File: src/rtl/cfg_commit_ctrl.sv
// Double-buffered EFI configuration bank: SPI writes land in staging and are copied to the
// active bank atomically at an engine-safe point. Define CFG_COMMIT_TIMEOUT_EN for a forced-commit timeout.
module cfg_commit_ctrl #(
  parameter int          NREGS       = 16,
  parameter int          AW          = 4,
  parameter logic [31:0] TIMEOUT_CYC = 32'd2000000
) (
  input  logic                  clk,
  input  logic                  rst_n,
  input  logic                  wr_en,
  input  logic [AW-1:0]         wr_addr,
  input  logic [15:0]           wr_data,
  input  logic                  commit_req,
  input  logic                  trigger,
  input  logic                  synced,
  input  logic [5:0]            busy_mask,
  input  logic [AW-1:0]         rd_addr,
  output logic [15:0]           rd_data,
  output logic [16*NREGS-1:0]   active_flat,
  output logic [NREGS-1:0]      dirty_mask,
  output logic                  pending,
  output logic                  commit_ack,
  output logic                  commit_forced
);
  typedef enum logic [1:0] {IDLE, ARMED, WAIT_QUIET, COMMIT} state_e;

  state_e                  state_q, state_d;
  logic                    forced_q, forced_d;
  logic [NREGS-1:0][15:0]  staging_q, active_q;
  logic [NREGS-1:0]        dirty_q;
  logic [15:0]             rd_data_q;
  logic                    commit_ack_q, commit_forced_q;
  logic                    wr_ok, rd_ok, tmo_hit;

  assign wr_ok = wr_en && (32'(wr_addr) < NREGS);
  assign rd_ok = 32'(rd_addr) < NREGS;

`ifdef CFG_COMMIT_TIMEOUT_EN
  logic [31:0] tmo_q;

  // ARMED is only entered from IDLE, so holding zero in IDLE clears it on entry.
  always_ff @(posedge clk or negedge rst_n) begin
    if (!rst_n)                                      tmo_q <= '0;
    else if (state_q == IDLE)                        tmo_q <= '0;
    else if (state_q == ARMED || state_q == WAIT_QUIET) tmo_q <= tmo_q + 32'd1;
  end

  assign tmo_hit = (state_q == ARMED || state_q == WAIT_QUIET) && (tmo_q == TIMEOUT_CYC - 32'd1);
`else
  logic unused_tmo;
  assign unused_tmo = ^TIMEOUT_CYC;
  assign tmo_hit    = 1'b0;
`endif

  always_comb begin
    state_d  = state_q;
    forced_d = 1'b0;
    case (state_q)
      IDLE:       if (commit_req) state_d = synced ? ARMED : COMMIT;
      ARMED: begin
        if (!synced || tmo_hit) begin
          state_d  = COMMIT;
          forced_d = 1'b1;
        end else if (trigger) begin
          state_d = WAIT_QUIET;
        end
      end
      WAIT_QUIET: begin
        if (!synced || tmo_hit) begin
          state_d  = COMMIT;
          forced_d = 1'b1;
        end else if (busy_mask == 6'd0) begin
          state_d = COMMIT;
        end
      end
      COMMIT:     state_d = IDLE;
      default:    state_d = IDLE;
    endcase
  end

  always_ff @(posedge clk or negedge rst_n) begin
    if (!rst_n) begin
      state_q  <= IDLE;
      forced_q <= 1'b0;
    end else begin
      state_q  <= state_d;
      forced_q <= forced_d;
    end
  end

  always_ff @(posedge clk or negedge rst_n) begin
    if (!rst_n) begin
      staging_q       <= '0;
      active_q        <= '0;
      dirty_q         <= '0;
      rd_data_q       <= '0;
      commit_ack_q    <= 1'b0;
      commit_forced_q <= 1'b0;
    end else begin
      commit_ack_q <= (state_q == COMMIT);
      if (state_q == COMMIT) begin
        active_q        <= staging_q;
        dirty_q         <= '0;
        commit_forced_q <= forced_q;
      end
      // Placed after the clear so a write in the COMMIT cycle keeps its dirty bit.
      if (wr_ok) begin
        staging_q[wr_addr] <= wr_data;
        dirty_q[wr_addr]   <= 1'b1;
      end
      rd_data_q <= rd_ok ? active_q[rd_addr] : 16'd0;
    end
  end

  assign rd_data       = rd_data_q;
  assign active_flat   = active_q;
  assign dirty_mask    = dirty_q;
  assign pending       = (state_q != IDLE);
  assign commit_ack    = commit_ack_q;
  assign commit_forced = commit_forced_q;
endmodule

File: config.mk
export PLATFORM = asap7
export DESIGN_NAME = cfg_commit_ctrl
export DESIGN_NICKNAME = d
export VERILOG_FILES = /design/src/rtl/cfg_commit_ctrl.sv
export SDC_FILE = /design/constraint.sdc
export NUM_CORES = 1
export LEC_CHECK = 0
export ABC_AREA = 1
export BUFFER_PORTS_ARGS = -buffer_cell BUFx4_ASAP7_75t_R
export CAP_MARGIN = 25
export CORE_UTILIZATION = 30
export CORNER = BC
export DETAILED_ROUTE_END_ITERATION = 7
export PLACE_DENSITY = 0.59
export SLEW_MARGIN = 0
export SYNTH_ARGS = -nofsm -noshare
export SYNTH_HDL_FRONTEND = slang
export SYNTH_SLANG_ARGS = --single-unit
File: constraint.sdc
# times in ps, capacitances in fF
create_clock -name clk -period 330 [get_ports clk]
set_clock_uncertainty 15 [all_clocks]
set_input_delay 33 -clock clk [delete_from_list [all_inputs] [get_ports clk]]
set_output_delay 33 -clock clk [all_outputs]
set_load 5 [all_outputs]
**Yosys cells after proc, flatten, opt, wreduce, memory -nomap -nowiden**

Index checks and enable logic that the tools add are counted.

- Output and inout bits: 291
- Register bits: 549
- Logic and storage cells: 72
- Input port bits: 36

- Mux-type cells: 18
- Eq/ne operators: 6
- Magnitude comparators: 3
- Bitwise gates (word level): 1
- Reduce and logical (&&, ||, !) cells: 6

Operators with widths:

| kind | number |
|---|---|
| $bwmux 256 | 1 |
| $bmux 16 s4 | 1 |
| $demux 16 s4 | 1 |
| $mux 16 | 4 |
| $or 16x16->16 | 1 |
| $mux 2 | 6 |
| $lt 4x5->1 const B | 2 |
| $pmux 2 s4 | 1 |
| $logic_not 6->1 | 1 |
| $ne 3x3->1 const B | 2 |
| $demux 1 s4 | 1 |
| $eq 2x2->1 const B | 2 |
| $ge 4x1->1 const B | 1 |
| $mux 1 | 3 |
| $reduce_and 3->1 | 1 |
| $eq 2x1->1 const B | 1 |
| $logic_not 2->1 | 1 |
| $ne 2x2->1 const B | 1 |
| $reduce_bool 2->1 | 1 |
| $reduce_or 2->1 | 1 |
| $logic_and 1x1->1 | 1 |

**Depth between registers and ports, before layout**

Gate-level depths: netlist (run 1).

- Word-level depth: 6
- Mapped depth: 9
- Depth with buffers taken out: 6

**Worst setup path after synthesis (run 1)**

No wires, ideal clock.

- Path kind: register to register
- From: register state_q[0]
- To: register commit_forced_q (netlist: commit_forced)
- Library setup time: 14.7 ps
- Buffers on the path: 3
- Stages on the path, launching flop included: 6
- Slack: 160.6 ps
- Period minus slack after synthesis: 169.4 ps
- Data arrival time: 139.7 ps
- Cell sequence: DFFASRHQNx1 > BUFx3 > NOR2x2 > BUFx3 > BUFx2 > OA21x2

- Word-level cells in the longest chain between the ends: 1

Ends and longest elaborated chain:

| what | line | RTL |
|---|---|---|
| start: declaration | 27 | `state_e state_q, state_d;` |
| start signal: assignment | 86 | `state_q <= state_d;` |
| $eq 2x2->1 | 101 | `if (state_q == COMMIT) begin` |
| end signal: assignment | 104 | `commit_forced_q <= forced_q;` |
| end: declaration | 32 | `logic commit_ack_q, commit_forced_q;` |

Every way passes these cells.
A chain may end at the register's enable or synchronous reset.

**Worst setup path after layout (run 1)**

- From: register state_q[0]
- To: register active_q (netlist bit active_flat[248])

- Word-level cells in the longest chain between the ends: 1

Ends and longest elaborated chain:

| what | line | RTL |
|---|---|---|
| $eq 2x2->1 | 101 |  |
| end signal: assignment | 102 | `active_q <= staging_q;` |
| end: declaration | 29 | `logic [NREGS-1:0][15:0] staging_q, active_q;` |

Every way passes these cells.

==> flow_metrics.py, run 1 <==
metrics = {
    "worst_setup_path": {
        "crit_type": "register to register",
        "worstPathMaxFanout": 87,
        "start_kind": "register",
        "critical_path_buf_inv_count": 1,
        "r2r_slack_ps": 45,
        "cp-end-kind": "register",
        "cp_cell_sequence": "NOR2x2, BUFx6f, NOR2x1, AO21x1",
        "reg2reg_from": "state_q[0]$_DFFE_PN0P_",
        "path_delay_family": "flip-flops",
        "r2r-end": "active_flat[248]$_DFFE_PN0P_",
        "cp.required_ps": 380,
        "cp_num_cells": 4,
        "cp.arrival_ps": 334,
        "max_stage_delay_ps": 64,
        "crit_path_start": "state_q[0]$_DFFE_PN0P_",
        "r2r_cells": 4,
        "slowest_stage": "DFFASRHQNx1",
        "cp-endpoint": "active_flat[248]$_DFFE_PN0P_",
    },
    "clocking": {
        "ctsResizeCount": 0,
        "root_buffer": "BUFx8",
        "clk_pin_slew_ps": 15,
        "htree_num_levels": 1,
        "clockBufferDepth": 3,
        "cts_tree": "built",
        "cts.sinks": 549,
        "cts-buffers-inserted": 30,
        "clock_latency_ps": 84,
    },
    "placed_design": {
        "routabilityCongestion": 0.596,
        "dp_hpwl_um": 8630,
        "placed_area_um2": 452,
        "portBuffers": 326,
    },
    "outcome": {
        "status": "finished with violations",
        "violations": "slew limit",
    },
    "global_routing": {
        "grt_pass1_vias": 23700,
        "grt.overflow.total": 0,
        "grt_max_degree": 101,
        "grt_pass1_wl_um": 16300,
        "track_usage": 0.0941,
    },
    "yosys": {
        "ys_seq_elements": 549,
        "synthTopCellsByArea": "DFFASRHQNx1 53%, NOR2x1 13%, AO21x1 12%",
        "yosys.area.top_type_share": 0.532,
        "synthCells": 2834,
        "yosysWarnings": 1,
        "post_synth_num_cell_types": 27,
        "syn_area_per_cell_um2": 0.138,
        "async_flop_share": 1.00,
        "synth.most_common_cell": "NOR2x1",
        "yosysSeqAreaShare": 0.532,
        "synth-main-ff-cell": "DFFASRHQNx1",
        "synth.largest_area_cell": "DFFASRHQNx1",
        "syn-cell-area_um2": 392,
        "netlist_top_cells_count": "577 x NOR2x1, 568 x INVx1, 549 x DFFASRHQNx1, 544 x AO21x1, 177 x AOI21x1",
    },
    "sta": {
        "relSlewSlack": -0.108,
        "drv_slew": 36,
        "grt_setup_unrepaired": "no",
        "fmax_mhz": 3510,
        "worst_slew_pin_slew_ps": 355,
        "finalHoldViolations": 0,
        "post-route-period-util": 0.863,
        "fin_crit_ps": 285,
        "setup_violations": 0,
        "setup_tns_ps": 0,
    },
    "layout": {
        "design_area_um2": 467,
        "layout.nets": 3712,
        "area_growth_pct": 19.4,
        "antenna_cells": 0,
        "final_layout_size_suffix_gt1_frac": 0.142,
    },
    "routing": {
        "via_per_inst": 6.91,
        "drc": 0,
        "antenna_left": 0,
        "vias": 27900,
        "drt_pass1_iterations": 4,
        "drt-initial-drc-count": 777,
        "routed_wl_um": 11600,
        "route.detailed.wl_per_inst_um": 2.89,
    },
    "min_path": {
        "hp-class": "input port to register",
    },
    "floorplanning": {
        "die_w_um": 38.1,
        "dieArea_um2": 1450,
        "core_um2": 1300,
        "ios": 327,
        "rows": 133,
        "initial_core_util": 0.302,
        "dieHeight_um": 38.1,
    },
    "pwr": {
        "p_per_area_nw_per_um2": 22300,
        "p_leak_nw": 194,
        "vdd_drop_max_v": 0.00664,
    },
    "run": {
        "cap_violations": 0,
    },
}
how the worst min path moves through the flow:
stage / cells past startpoint / slack (ps) / startpoint / endpoint
finish: 5 / 8 / wr_data[12] / staging_q[188]$_DFFE_PN0P_
global route: 5 / 5 / wr_data[12] / staging_q[188]$_DFFE_PN0P_
CTS: 5 / 0.3 / wr_data[12] / staging_q[188]$_DFFE_PN0P_
detailed placement: 1 / 23 / dirty_mask[10]$_DFF_PN0_ / dirty_mask[10]$_DFF_PN0_
global placement: 1 / 23 / dirty_mask[11]$_DFF_PN0_ / dirty_mask[11]$_DFF_PN0_
floorplan: 0 / 1 / rst_n / active_flat[0]$_DFFE_PN0P_
worst reg2reg max path, delay by kind of cell (launching register included):
kind / cells / stage delay, ps
buf+inv: 1 / 55
flops: 1 / 64
compound gates: 1 / 16
simple gates: 2 / 116
repair_timing:
item,in CTS,in global routing
hold buffers,40,0
setup buffers,0,0
hold endpoints to repair,572,0
per-layer routing:
| metal | vias to the layer above | track usage | routed length, um |
|---|---|---|---|
| M2 | 16100 | 0.227 | 4490 |
| M4 | 254 | 0.0254 | 1140 |
| M3 | 1745 | 0.191 | 5660 |
| M5 | 0 | 0.0170 | 350 |
| M6 | 0 | 0 | 0 |
| M7 | - | 0 | 0 |
| M1 | 9719 | - | - |
where the power goes:
| group | internal, mW | switching, mW |
|---|---|---|
| sequential | 3.12 | 0.739 |
| clock | 1.02 | 0.938 |
| combinational | 1.90 | 2.70 |
registers in the layout, indices dropped and copies added (netlist names):
name	flops
commit_ack	1
dirty_mask	16
staging_q	256
state_q	2
commit_forced	1
active_flat	256
forced_q	1
rd_data	16
cell type report:
class / count / area, um^2
Clock buffer: 44 / 11.7
Sequential cell: 549 / 208
Multi-Input combinational cell: 1537 / 144
Tie cell: 549 / 24.0
Fill cell: 6494 / 828
Timing Repair Buffer: 438 / 44.1
Tap cell: 333 / 9.71
Clock inverter: 12 / 1.20
Inverter: 571 / 25.0
per-stage QoR:
step                 util  cells  setup WS (ps)  total power, mW  hold WS (ps)
finish              0.361   4033           45.3             10.4          7.80
global route        0.361   4033           50.8             10.7          5.45
CTS                 0.361   4033           79.9             10.4         0.274
detailed placement  0.349   3937           78.6             8.47          23.4
global placement    0.349   3937           78.3             8.45          23.3
floorplan               -   3382            161             7.02          1.10
cells by family after synthesis:
kind of cell           share of synthesized area
AO/OA/AOI/OAI                              0.198
XOR/XNOR                                0.000410
buffers and inverters                      0.102
flip-flops                                 0.532
other                                   0.000112
AND/OR/NAND/NOR                            0.168
cell usage in the layout, fill, tap and decap left out:
cell type,n
AND3x4,3
AND2x4,1
TIEHIx1,549
NOR2x1,577
AO21x1,544
AND3x2,1
BUFx16f,28
AND3x1,1
BUFx4,325
BUFx12,6
INVx3,7
OA21x2,2
INVx4,4
BUFx8,7
NOR2x2,3
AOI21x1,177
BUFx2,44
CKINVDCx5p33,1
BUFx6f,26
INVx1,568
BUFx3,46
OR4x1,1
DFFASRHQNx1,549
OR2x2,2
AND2x2,1
NAND2x1,129
XNOR2x2,1
NAND2x2,16
INVx5,1
OAI21x1,78
INVx2,2
No activity file was read; power rests on OpenSTA's default activity.
==> run 2: changes to the inputs <==
clock period = 320 ps   (was 330 ps; I/O delays follow)
==> flow_metrics.py, run 2 (same netlist as run 1, synthesis figures left out) <==
metrics = {
    "outcome": {
        "status": "completed",
    },
    "routing": {
        "routed_wl_um": 11700,
        "antenna_left": 0,
        "drt-initial-drc-count": 802,
        "vias": 28200,
        "drc": 0,
        "route.detailed.wl_per_inst_um": 2.89,
        "via_per_inst": 6.98,
        "drt_pass1_iterations": 4,
    },
    "clocking": {
        "cts_tree": "built",
        "ctsResizeCount": 0,
        "clock_latency_ps": 83,
        "clockBufferDepth": 3,
        "clk_pin_slew_ps": 17,
        "cts.sinks": 549,
        "hold_buffers": 52,
        "htree_num_levels": 1,
        "cts_setup_buffers": 0,
        "cts-buffers-inserted": 30,
        "root_buffer": "BUFx8",
    },
    "worst_setup_path": {
        "worstPathMaxFanout": 46,
        "r2r_cells": 4,
        "start_kind": "register",
        "crit_type": "register to register",
        "cp-end-kind": "register",
        "crit_path_start": "state_q[0]$_DFFE_PN0P_",
        "cp.arrival_ps": 316,
        "r2r-end": "active_flat[93]$_DFFE_PN0P_",
        "reg2reg_from": "state_q[0]$_DFFE_PN0P_",
        "cp-endpoint": "active_flat[93]$_DFFE_PN0P_",
        "r2r_slack_ps": 50,
        "cp.required_ps": 366,
    },
    "sta": {
        "setup_violations": 0,
        "relSlewSlack": 0.221,
        "grt_setup_unrepaired": "no",
        "worst_slew_pin_slew_ps": 249,
        "drv_slew": 0,
        "finalHoldViolations": 0,
        "fin_crit_ps": 270,
        "setup_tns_ps": 0,
        "post-route-period-util": 0.844,
        "fmax_mhz": 3700,
    },
    "global_routing": {
        "track_usage": 0.0940,
        "grt.overflow.total": 0,
        "grt_max_degree": 74,
        "grt_pass1_vias": 23500,
        "grt_pass1_wl_um": 16200,
    },
    "layout": {
        "area_growth_pct": 19.7,
        "fillers": 6406,
        "antenna_cells": 0,
        "final_layout_size_suffix_gt1_frac": 0.145,
        "design_area_um2": 469,
        "layout.nets": 3726,
        "layout_commonest_cell": "NOR2x1",
        "final_cell_mix": "577 x NOR2x1, 568 x INVx1, 549 x DFFASRHQNx1, 549 x TIEHIx1, 544 x AO21x1",
        "fin_cells": 4045,
    },
    "floorplanning": {
        "ios": 327,
        "initial_core_util": 0.302,
        "core_um2": 1300,
        "die_w_um": 38.1,
        "rows": 133,
        "dieHeight_um": 38.1,
        "dieArea_um2": 1450,
    },
    "placed_design": {
        "placed_area_um2": 452,
        "dp_hpwl_um": 8580,
        "dp.cells": 3939,
        "portBuffers": 326,
        "routabilityCongestion": 0.585,
    },
    "pwr": {
        "vdd_drop_max_v": 0.00704,
        "p_leak_nw": 195,
        "p_per_area_nw_per_um2": 23000,
    },
    "run": {
        "cap_violations": 0,
    },
    "min_path": {
        "whs_path_depth": 4,
        "hp-class": "input port to register",
    },
}
-- run 2: cell count changes in the layout (fill, tap and decap cells not counted), sizes merged --
cell | previous run | this run
CKINVDC | 1 | 0
INV | 582 | 580
BUF | 482 | 497
-- run 2: area by class of cell --
type,count,area (um^2),share of cell area
Sequential cell,549,208,0.444
Multi-Input combinational cell,1537,144,0.306
Timing Repair Buffer,452,45.5,0.0971
Inverter,571,25.0,0.0535
Tie cell,549,24.0,0.0513
Clock buffer,45,11.9,0.0254
Tap cell,333,9.71,0.0207
Clock inverter,9,0.729,0.00156
-- run 2: worst min path at each step --
| stage | startpoint | to | slack [ps] |
|---|---|---|---|
| floorplan | rst_n | active_flat[0]$_DFFE_PN0P_ | 0.1 |
| global placement | dirty_mask[0]$_DFF_PN0_ | dirty_mask[0]$_DFF_PN0_ | 23 |
| detailed placement | dirty_mask[12]$_DFF_PN0_ | dirty_mask[12]$_DFF_PN0_ | 23 |
| CTS | wr_en | staging_q[160]$_DFFE_PN0P_ | 0.2 |
| global route | wr_en | staging_q[160]$_DFFE_PN0P_ | 3 |
| finish | wr_en | staging_q[160]$_DFFE_PN0P_ | 7 |
-- run 2: through the flow --
stage                     total power, mW   util  worst slack (ps)  hold slack (ps)
final                                10.8  0.362              50.0             6.90
after global placement               8.76  0.349              67.6             23.3
after floorplan                      7.24      -               151           0.0965
after global routing                 11.1  0.362              49.3             2.92
after detailed placement             8.78  0.349              68.1             23.4
after CTS                            10.8  0.362              72.1            0.174
-- run 2: routing by layer --
layer  vias to the layer above  GRT usage  wire (um)
M7                           -          0          0
M6                           0          0          0
M5                           2     0.0149        296
M4                         243     0.0190       1060
M3                        1818      0.188       5610
M2                       16400      0.238       4700
M1                        9745          -          -
-- run 2: worst max-delay path, stage by stage (launching register included) --
cell and delay [ps]:
DFFASRHQNx1 64, NOR2x2 47, BUFx24 43, NOR2x1 16, AO21x1 14
-- run 2: power breakdown --
group | internal, mW | switching, mW | total (mW)
logic | 2.00 | 2.79 | 4.79
clock network | 1.06 | 0.949 | 2.01
registers | 3.22 | 0.764 | 3.98
